**src/rtl/pipeline_skid.sv**
```systemverilog
// Two-entry valid/ready register slice with registered forward and backward paths.
// Every output is a flop, so no input reaches an output combinationally.
module pipeline_skid #(
  parameter int unsigned width = 8,
  parameter int unsigned cnt_w = 16
) (
  input  logic             clk,
  input  logic             rst,
  input  logic             in_valid,
  output logic             in_ready,
  input  logic [width-1:0] data_in,
  output logic             out_valid,
  input  logic             out_ready,
  output logic [width-1:0] data_out,
  output logic [1:0]       count,
  output logic [cnt_w-1:0] beats_out
);

  typedef enum logic [2:0] {
    EMPTY = 3'b001,
    BUSY  = 3'b010,
    FULL  = 3'b100
  } state_e;

  state_e             state_q, state_d;
  logic               in_ready_q, in_ready_d;
  logic               out_valid_q, out_valid_d;
  logic [1:0]         count_q, count_d;
  logic [width-1:0]   data_q, data_d;
  logic [width-1:0]   skid_q, skid_d;
  logic [cnt_w-1:0]   beats_q, beats_d;
  logic               push, pop;

  assign push = in_valid & in_ready_q;
  assign pop  = out_valid_q & out_ready;

  always_ff @(posedge clk or posedge rst) begin
    if (rst) begin
      state_q     <= EMPTY;
      in_ready_q  <= 1'b1;
      out_valid_q <= 1'b0;
      count_q     <= 2'd0;
      data_q      <= '0;
      skid_q      <= '0;
      beats_q     <= '0;
    end else begin
      state_q     <= state_d;
      in_ready_q  <= in_ready_d;
      out_valid_q <= out_valid_d;
      count_q     <= count_d;
      data_q      <= data_d;
      skid_q      <= skid_d;
      beats_q     <= beats_d;
    end
  end

  always_comb begin
    state_d = state_q;
    data_d  = data_q;
    skid_d  = skid_q;
    case (state_q)
      EMPTY: begin
        if (push) begin
          data_d  = data_in;
          state_d = BUSY;
        end
      end
      BUSY: begin
        if (push && pop) begin
          data_d = data_in;
        end else if (push) begin
          skid_d  = data_in;
          state_d = FULL;
        end else if (pop) begin
          state_d = EMPTY;
        end
      end
      FULL: begin
        if (pop) begin
          data_d  = skid_q;
          state_d = BUSY;
        end
      end
      default: state_d = EMPTY;
    endcase
  end

  // Handshake outputs are decoded from the next state and registered,
  // so they always match state_q without any output-side logic.
  always_comb begin
    in_ready_d  = 1'b1;
    out_valid_d = 1'b0;
    count_d     = 2'd0;
    case (state_d)
      BUSY: begin
        out_valid_d = 1'b1;
        count_d     = 2'd1;
      end
      FULL: begin
        in_ready_d  = 1'b0;
        out_valid_d = 1'b1;
        count_d     = 2'd2;
      end
      default: begin
        in_ready_d  = 1'b1;
        out_valid_d = 1'b0;
        count_d     = 2'd0;
      end
    endcase
  end

  always_comb begin
    beats_d = beats_q;
    if (pop) beats_d = beats_q + cnt_w'(1);
  end

  assign in_ready  = in_ready_q;
  assign out_valid = out_valid_q;
  assign count     = count_q;
  assign data_out  = data_q;
  assign beats_out = beats_q;

endmodule

```
**config.mk**
```make
export PLATFORM = ihp-sg13g2
export DESIGN_NAME = pipeline_skid
export DESIGN_NICKNAME = d
export VERILOG_FILES = /design/src/rtl/pipeline_skid.sv
export SDC_FILE = /design/constraint.sdc
export NUM_CORES = 1
export LEC_CHECK = 0
export ABC_AREA = 1
export ABC_CLOCK_PERIOD_IN_PS = 1200
export BUFFER_PORTS_ARGS = -buffer_cell sg13g2_buf_2
export CORE_MARGIN = 20
export CORE_UTILIZATION = 35
export CTS_CLUSTER_SIZE = 4
export DETAILED_ROUTE_END_ITERATION = 8
export MAX_ROUTING_LAYER = Metal4
export PLACE_DENSITY_LB_ADDON = 0.25
export SLEW_MARGIN = 10
export SYNTH_ARGS = -nofsm -noshare
export SYNTH_HDL_FRONTEND = slang
export SYNTH_SLANG_ARGS = --single-unit
```
**constraint.sdc**
```tcl
create_clock -name clk -period 1.2 [get_ports clk]
set_input_delay 0.24 -clock clk [delete_from_list [all_inputs] [get_ports clk]]
set_output_delay 0.24 -clock clk [all_outputs]
set_load 0.03 [all_outputs]
```
==> results.py, run 1 <==
metrics = {
    "run_status": {
        "run_status": "complete, no violations",
    },
    "yosys": {
        "synth_compound_area_frac": 0.1078,
        "yosys_warnings": 1,
        "synth_mux_area_frac": 0,
        "syn-mean-instance-area_um2": 16.93,
        "synth_top_cells_by_area": "dfrbpq_1 (61%), a21oi_1 (8.3%), nor2_1 (5.9%)",
        "synthFlopType": "dfrbpq_1",
        "netlist_top_cells_count": "dfrbpq_1 (37), a21oi_1 (27), inv_1 (27), nor2_1 (24), nand2_1 (15)",
        "ys_types": 20,
        "synth_simple_gate_area_share": 0.1764,
        "syn_nets": 187,
        "synth_xor_xnor_area_share": 0.03919,
        "synth_comb_area_leader": "simple AND/OR/NAND/NOR gates",
        "top_cell_type_s_share_of_synthesized_area": 0.6118,
        "synthCells": 175,
        "synth-seq-area-share": 0.6118,
        "netlist_area_um2": 2963,
        "ys_ff_latch": 37,
        "synthDominantAreaCellType": "dfrbpq_1",
        "synthMostInstantiatedCell": "dfrbpq_1",
    },
    "cells_and_area": {
        "fill_cells": 505,
        "flow.area_growth_from_synthesis_pct": 20.51,
        "layout-drive-gt1-share": 0.2542,
        "antennaDiodeCount": 0,
        "nNetsFinal": 247,
        "layout.cells.non_filler": 236,
    },
    "critical_path": {
        "worstPathArrival_ps": 1130,
        "crit_path_max_fanout": 3,
        "crit_path_end_kind": "flip-flop",
        "crit_type": "reg2reg",
        "required_ps": 1290,
        "cp-start-kind": "flip-flop",
    },
    "clock_network": {
        "cts_root_buffer": "buf_4",
        "tritoncts_num_sinks": 37,
        "clockBufferDepth": 2,
        "worst_skew_pair.late_latency_ps": 220,
        "clock_tree_from_tritoncts": "done",
        "cts_made_buffers": 9,
        "clk_pin_slew_worst_paths_ps": 40,
        "h-tree-depth": 3,
        "cts-resized-gates": 0,
    },
    "floorplanning": {
        "design.die.area_um2": 17430,
        "floorplan.initialDensity": 0.3717,
        "core_area_um2": 7971,
        "row_count": 23,
        "io_pins": 40,
        "die_height_um": 132.0,
        "count_of_inserted_tapcells": 0,
        "chipWidth_um": 132.0,
    },
    "timing": {
        "setup_viol": 0,
        "timing.slew.headroom": 0.9122,
        "pins_over_their_fanout_limit": 0,
        "max_freq_mhz": 964.4,
        "report.final.hold_viol_count": 0,
        "max_slew.worst_pin.slew_ps": 220.0,
        "final_period_minus_worst_setup_slack_ps": 1037,
        "totalNegativeSetupSlack_ps": 0,
        "timing.final.crit_share": 0.8641,
        "grt_setup_unrepaired": "no",
        "finClkSkew_ps": 4.352,
        "drv_slew": 0,
    },
    "routing": {
        "vias": 1215,
        "number_of_vias_per_cell_after_detailed_routing": 5.148,
        "ant_nets": 0,
        "detailedRoute.firstPassIterationCount": 4,
        "drt-total-wl_mm": 4.953,
        "routed_wire_length_per_instance_um": 20.99,
        "drc_errors": 0,
        "detail_route.iter0.violations": 46,
    },
    "global_route": {
        "gr-total-overflow": 0,
        "grt_antenna_before_repair": 0,
        "grt_pass1_vias": 1327,
        "groute.usage.overall": 0.05975,
        "grt_start_max_net_pins": 9,
        "global_route_wire_length_before_repair_mm": 8.064,
    },
    "power_and_ir_drop": {
        "leakagePower_nw": 288.7,
        "ir_drop_uv": 10200,
        "power_density_nw_per_um2": 1061,
    },
    "min_path": {
        "holdCritPathClass": "in2reg",
    },
    "placement": {
        "dp_hpwl_mm": 3.891,
        "place.detailed.instances": 222,
        "port-buffer-count": 39,
        "gp_congestion": 0.6195,
    },
    "flow_run": {
        "max_cap_viol_count": 0,
    },
}
==> what timing repair did <==
action                                  in CTS  in global routing
hold buffers                                 0                  0
setup buffers                                0                  2
endpoints found under the setup margin       0                  4
==> power breakdown <==
part | internal (mW) | switching, mW | total (mW)
Clock | 0.282 | 0.279 | 0.561
Sequential | 2.19 | 0.137 | 2.32
Combinational | 0.335 | 0.568 | 0.904
==> through the flow <==
step	setup slack, ps	total power, mW	util	hold slack (ps)	instance area (um^2)
6_report	163.1	3.789	0.4480	200.8	3571
5_1_grt	3.020	3.993	0.4480	174.2	3571
4_1_cts	144.5	3.837	0.4462	187.8	3556
3_5_place_dp	65.41	3.262	0.4277	284.1	3409
3_3_place_gp	70.47	3.249	0.4277	281.4	3409
2_1_floorplan	79.60	2.917	-	268.8	2963
==> cell families (layout without fill, tap and decap cells) <==
logic type,Yosys count,after routing
flops,37,37
simple gates,63,63
compound gates,34,34
buf+inv,33,94
xor+xnor,8,8
==> worst paths after layout <==
kind | slack, ps | cells after the start | startpoint | endpoint
setup / recovery | 160 | 7 | in_ready | count[1]
hold / removal | 200 | 3 | data_in[3] | skid_q[3]
setup reg to reg | 160 | 7 | in_ready | count[1]
hold reg to reg | 290 | 2 | skid_q[1] | skid_q[1]
max in group asynchronous | 540 | 4 | rst | skid_q[3]
min in group asynchronous | 350 | 2 | rst | beats_out[3]
==> registers in the layout, indices dropped and copies added, names as in the netlist <==
name       flops
out_valid      1
data_out       8
state_q        1
beats_out     16
skid_q         8
count          2
in_ready       1
==> worst max-delay path: stages (launching register included) <==
cell and delay, ps:
dfrbpq_1 170, inv_1 40, nand2_1 100, inv_1 70, nand4_1 190, buf_1 110
a22oi_1 100, nor2b_1 130
==> cell type report <==
cell class	instances	area (um^2)	area share
repair buffers	55	506.2	0.1418
clock inverters	3	16.33	0.004573
inverters	27	147.0	0.04116
flip-flops and latches	37	1813	0.5076
clock buffers	9	130.6	0.03659
multi-input cells	105	958.0	0.2683
==> cell usage in the layout, fill, tap and decap left out, types with 7 or more instances in the layout <==
cell type,instances
nand2_1,15
nand3_1,9
inv_1,30
buf_1,10
a21oi_1,27
nor2b_1,7
nor2_1,24
dfrbpq_1,37
buf_4,11
buf_2,42
==> per-layer routing <==
layer	GRT usage	wire, um	up-vias
Metal4	0	3	0
Metal2	0.1029	2713	509
Metal3	0.07222	2236	2
Metal1	-	-	704
Metal5	-	0	-
Power figures use the tool's default switching activity.
==> run 2, diff against run 1 <==
- ABC_CLOCK_PERIOD_IN_PS: 1200 -> 1300
- clock period: 1.2 -> 1.3 ns (I/O delays scaled with it)
==> run 2 against run 1 <==
  * Combinational power fell by 7.3%
  * Cell area down 0.71%
  * Sequential share of layout area grew 0.36 points
  * Hold slack gained 20 ps
  * Count of clock-buffer cells in the layout stayed put
  * Clock skew is 1.3 ps higher
  * Worst setup slack better by 70 ps
  * Final cell count down 0.85%
  * Via count increased by 1.5%
  * Wire length decreased by 0.63%
  * Non-clock buffer count is 2 lower
==> results.py, run 2 (synthesis gave the netlist of run 1 again) <==
metrics = {
    "floorplanning": {
        "floorplan.initialDensity": 0.3717,
        "die_height_um": 132.0,
        "count_of_inserted_tapcells": 0,
        "row_count": 23,
        "design.die.area_um2": 17430,
        "io_pins": 40,
        "core_area_um2": 7971,
        "chipWidth_um": 132.0,
    },
    "clock_network": {
        "cts_made_buffers": 9,
        "cts_hold_repair.buffers": 0,
        "clk_pin_slew_worst_paths_ps": 40,
        "tritoncts_num_sinks": 37,
        "cts_root_buffer": "buf_4",
        "cts-resized-gates": 0,
        "clockBufferDepth": 2,
        "h-tree-depth": 3,
        "clock_tree_from_tritoncts": "done",
        "post-cts-setup-buffers": 0,
        "worst_skew_pair.late_latency_ps": 220,
    },
    "critical_path": {
        "critical_path.endpoint": "beats_out[15]",
        "critical_path.reg2reg.endpoint": "beats_out[15]",
        "cp-start-kind": "flip-flop",
        "crit_path_end_kind": "flip-flop",
        "crit_type": "reg2reg",
        "worstPathArrival_ps": 1170,
        "required_ps": 1400,
        "worst_r2r_startpoint": "out_valid",
        "reg2reg_setup_slack_ps": 230,
        "crit_path_max_fanout": 6,
        "crit_path_start": "out_valid",
        "r2r_cells": 8,
    },
    "global_route": {
        "gr-total-overflow": 0,
        "grt_start_max_net_pins": 9,
        "groute.usage.overall": 0.05854,
        "grt_pass1_vias": 1309,
        "grt_antenna_before_repair": 0,
        "global_route_wire_length_before_repair_mm": 7.840,
    },
    "routing": {
        "drc_errors": 0,
        "route.layer.metal2.wl_mm": 2.604,
        "number_of_vias_per_cell_after_detailed_routing": 5.269,
        "dr_wl_metal3_mm": 2.280,
        "routed_wire_length_per_instance_um": 21.03,
        "vias": 1233,
        "dr_wl_metal4_um": 37,
        "ant_nets": 0,
        "drt-total-wl_mm": 4.922,
        "detail_route.iter0.violations": 39,
        "detailedRoute.firstPassIterationCount": 4,
    },
    "power_and_ir_drop": {
        "power_density_nw_per_um2": 984.8,
        "leakagePower_nw": 291.8,
        "ir_drop_uv": 8805,
        "totalPowerFinal_mw": 3.491,
    },
    "timing": {
        "setup_viol": 0,
        "drv_slew": 0,
        "timing.slew.headroom": 0.9118,
        "totalNegativeSetupSlack_ps": 0,
        "hold-worst-slack_ps": 220.7,
        "pins_over_their_fanout_limit": 0,
        "timing.final.crit_share": 0.8209,
        "final_period_minus_worst_setup_slack_ps": 1067,
        "max_slew.worst_pin.slew_ps": 221.3,
        "finClkSkew_ps": 5.643,
        "grt_setup_unrepaired": "no",
        "report.final.hold_viol_count": 0,
        "max_freq_mhz": 937.1,
    },
    "flow_run": {
        "max_cap_viol_count": 0,
    },
    "run_status": {
        "run_status": "complete, no violations",
    },
    "placement": {
        "dp_hpwl_mm": 3.923,
        "place.detailed.instances": 222,
        "gp_congestion": 0.6194,
        "port-buffer-count": 39,
    },
    "cells_and_area": {
        "layout.cells.non_filler": 234,
        "nNetsFinal": 245,
        "mostFrequentLayoutCell": "buf_2",
        "largest_register_ffs": 16,
        "postLayoutCoreUtil": 0.4448,
        "layout-drive-gt1-share": 0.2436,
        "flow.area_growth_from_synthesis_pct": 19.66,
        "layout.cells.most_common_list": "buf_2 (40), dfrbpq_1 (37), inv_1 (30)",
        "antennaDiodeCount": 0,
    },
    "min_path": {
        "holdCritPathClass": "in2reg",
    },
}
run 2: cell count changes in the layout (fill, tap and decap cells not counted):
cell / previous run / this run
buf_1: 10 / 11
buf_2: 42 / 40
buf_4: 11 / 10
run 2: layer usage:
metal | GRT usage | vias up | part of all wire
Metal5 | - | - | 0
Metal4 | 0 | 0 | 0.0075
Metal3 | 0.07202 | 14 | 0.46
Metal2 | 0.09908 | 517 | 0.53
Metal1 | - | 702 | -
run 2: stage by stage:
stage	instance area, um^2	setup slack (ps)
floorplan	2963	179.6
global placement	3398	122.3
detailed placement	3398	82.05
CTS	3545	208.7
global route	3545	86.91
finish	3545	232.9
run 2: power breakdown:
group	switching, mW	internal [mW]
combinational	0.526	0.312
sequential	0.125	2.02
clock	0.249	0.260
run 2: cell type report:
cell class	count	area, um^2
multi-input combinational	105	958.0
inverter	27	147.0
sequential	37	1813
clock inverter	3	16.33
timing repair buffer	53	480.8
fill	493	4425
clock buffer	9	130.6
run 2: worst min-delay path by stage:
stage | from | end | depth (start not counted)
6_report | data_in[2] | skid_q[2] | 3
5_1_grt | data_in[3] | skid_q[3] | 3
4_1_cts | data_in[3] | skid_q[3] | 3
3_5_place_dp | skid_q[1] | skid_q[1] | 2
3_3_place_gp | skid_q[3] | skid_q[3] | 2
2_1_floorplan | skid_q[0] | skid_q[0] | 2
run 2: critical path, cell delays in order (launching register included):
cell and delay [ps]:
dfrbpq_1 190, nand2_2 80, nor2_2 120, nand3_1 90, buf_1 140, nor3_2 150, nand2_1 80, nand2_1 50
nand2_1 40
==> run 3, diff against run 2 <==
- ABC_CLOCK_PERIOD_IN_PS: 1300 -> 1060
- clock period: 1.3 -> 1.06 ns (I/O delays scaled with it)
==> run 3 against run 2 <==
  * Core utilization is 1.5 points higher
  * Sequential share of layout area is 1.5 points lower
  * Via count rose by 2.0%
  * Cell area increased by 3.4%
  * Clock power rose by 34%
  * Fmax increased by 12%
  * Sequential cell count unchanged
  * Wire length rose by 4.5%
  * Clock skew about the same
  * Count of clock-buffer cells in the layout up 4
  * Die area unchanged
  * Critical path depth up 1
  * Critical path type unchanged
==> results.py, run 3 (synthesis gave the netlist of run 1 again) <==
metrics = {
    "timing": {
        "report.final.hold_viol_count": 0,
        "timing.slew.headroom": 0.9160,
        "max_slew.worst_pin.slew_ps": 210.7,
        "totalNegativeSetupSlack_ps": 0,
        "final_period_minus_worst_setup_slack_ps": 952.1,
        "pins_over_their_fanout_limit": 0,
        "max_freq_mhz": 1050,
        "worst_setup_slack_final_ps": 107.9,
        "drv_slew": 0,
        "finClkSkew_ps": 5.835,
        "grt_setup_unrepaired": "no",
        "timing.final.crit_share": 0.8982,
        "setup_viol": 0,
    },
    "clock_network": {
        "worst_skew_pair.late_latency_ps": 230,
        "h-tree-depth": 3,
        "cts_hold_repair.buffers": 0,
        "cts_root_buffer": "buf_4",
        "clock_tree_from_tritoncts": "done",
        "clockBufferDepth": 2,
        "tritoncts_num_sinks": 37,
        "clk_pin_slew_worst_paths_ps": 40,
        "cts_made_buffers": 9,
    },
    "critical_path": {
        "crit_type": "reg2reg",
        "worst_path_max_delay_cell": "dfrbpq_1",
        "crit_path_end_kind": "flip-flop",
        "crit_path_max_fanout": 8,
        "cp.buffers_inverters": 3,
        "worstPathArrival_ps": 1060,
        "timing.critical_path.cells": "inv_1 -> nand3_1 -> inv_1 -> nand2_1 -> nand3_1 -> nand2_2 -> buf_4 -> nor2_1 -> a21oi_1",
        "cp-start-kind": "flip-flop",
        "critPathTopFamily": "simple AND/OR/NAND/NOR gates",
        "required_ps": 1170,
        "slowest_delay_ps": 190,
    },
    "floorplanning": {
        "io_pins": 40,
        "die_height_um": 132.0,
        "row_count": 23,
        "core_area_um2": 7971,
        "count_of_inserted_tapcells": 0,
        "chipWidth_um": 132.0,
        "design.die.area_um2": 17430,
        "floorplan.initialDensity": 0.3717,
    },
    "placement": {
        "port-buffer-count": 39,
        "pre_cts_slack_ps": 19.04,
        "post_dp_cell_area_um2": 3460,
        "place.detailed.instances": 230,
        "dp_hpwl_mm": 4.086,
        "gp_congestion": 0.6424,
    },
    "cells_and_area": {
        "layout.cells.most_common_list": "buf_2 (42), dfrbpq_1 (34), inv_1 (28)",
        "largest_register_ffs": 16,
        "postLayoutCoreUtil": 0.4598,
        "antennaDiodeCount": 0,
        "flow.area_growth_from_synthesis_pct": 23.70,
        "mostFrequentLayoutCell": "buf_2",
        "final_cell_area_um2": 3665,
        "nNetsFinal": 255,
        "layout.cells.non_filler": 248,
        "layout-drive-gt1-share": 0.2702,
    },
    "power_and_ir_drop": {
        "p_int_mw": 3.248,
        "power_density_nw_per_um2": 1196,
        "ir_drop_uv": 19000,
        "power.switching_mw": 1.135,
        "clockPowerShare": 0.156,
        "leakagePower_nw": 286.2,
        "sw_frac_of_total": 0.2589,
        "pwr-share-seq": 0.602,
        "combinationalPowerShare": 0.241,
    },
    "routing": {
        "routed_wire_length_per_instance_um": 20.74,
        "drt-total-wl_mm": 5.144,
        "ant_nets": 0,
        "number_of_vias_per_cell_after_detailed_routing": 5.073,
        "vias": 1258,
        "detailedRoute.firstPassIterationCount": 3,
        "detail_route.iter0.violations": 53,
        "drc_errors": 0,
    },
    "global_route": {
        "global_route_wire_length_before_repair_mm": 8.272,
        "grt_antenna_before_repair": 0,
        "gr-total-overflow": 0,
        "groute.usage.overall": 0.06153,
        "grt_pass1_vias": 1392,
        "grt_start_max_net_pins": 9,
    },
    "flow_run": {
        "max_cap_viol_count": 0,
    },
    "min_path": {
        "holdCritPathClass": "in2reg",
    },
    "run_status": {
        "run_status": "complete, no violations",
    },
}
==> run 3: power by group through the flow <==
stage | clock [mW] | sequential [mW] | combinational [mW]
6_report | 0.684 | 2.64 | 1.06
3_5_place_dp | 0 | 2.67 | 1.05
2_1_floorplan | 0 | 2.86 | 0.455
3_3_place_gp | 0 | 2.67 | 1.03
5_1_grt | 0.761 | 2.67 | 1.18
4_1_cts | 0.708 | 2.65 | 1.06
==> run 3: cell type report <==
class / instances / area, um^2
clock buffer: 13 / 159.7
timing repair buffer: 63 / 555.2
fill: 485 / 4306
sequential: 37 / 1818
multi-input combinational: 105 / 965.3
inverter: 27 / 150.6
clock inverter: 3 / 16.33
==> run 3: routing by layer <==
metal,GRT usage,vias up,wire length [um]
Metal2,0.1088,527,2903
Metal3,0.07222,4,2221
Metal5,-,-,0
Metal1,-,727,-
Metal4,0,0,19
==> run 3: worst reg2reg max path: stages, from the launching register on <==
cell and delay (ps):
dfrbpq_1 190, inv_1 50, nand3_1 90, inv_1 100
nand2_1 60, nand3_1 50, nand2_2 90, buf_4 110
nor2_1 60, a21oi_1 40
==> run 3: stage by stage <==
stage / total power [mW] / hold slack (ps)
after floorplan: 3.312 / 268.8
after global placement: 3.701 / 279.5
after detailed placement: 3.721 / 283.7
after CTS: 4.415 / 151.1
after global routing: 4.611 / 141.4
final: 4.383 / 164.4
==> run 3: timing repair <==
action                                  CTS  global route
endpoints found under the setup margin    0             7
gates resized for setup                   0             4
setup buffers                             0             2
==> run 3: worst paths after layout <==
kind                            start          end  slack, ps  cells after the start
setup reg to reg             count[1]  data_out[3]        110                      9
max in group asynchronous         rst     count[1]        550                      3
hold / removal             data_in[2]    skid_q[2]        160                      3
setup / recovery             count[1]  data_out[3]        110                      9
hold reg to reg             skid_q[0]    skid_q[0]        290                      2
min in group asynchronous         rst  data_out[6]        230                      2
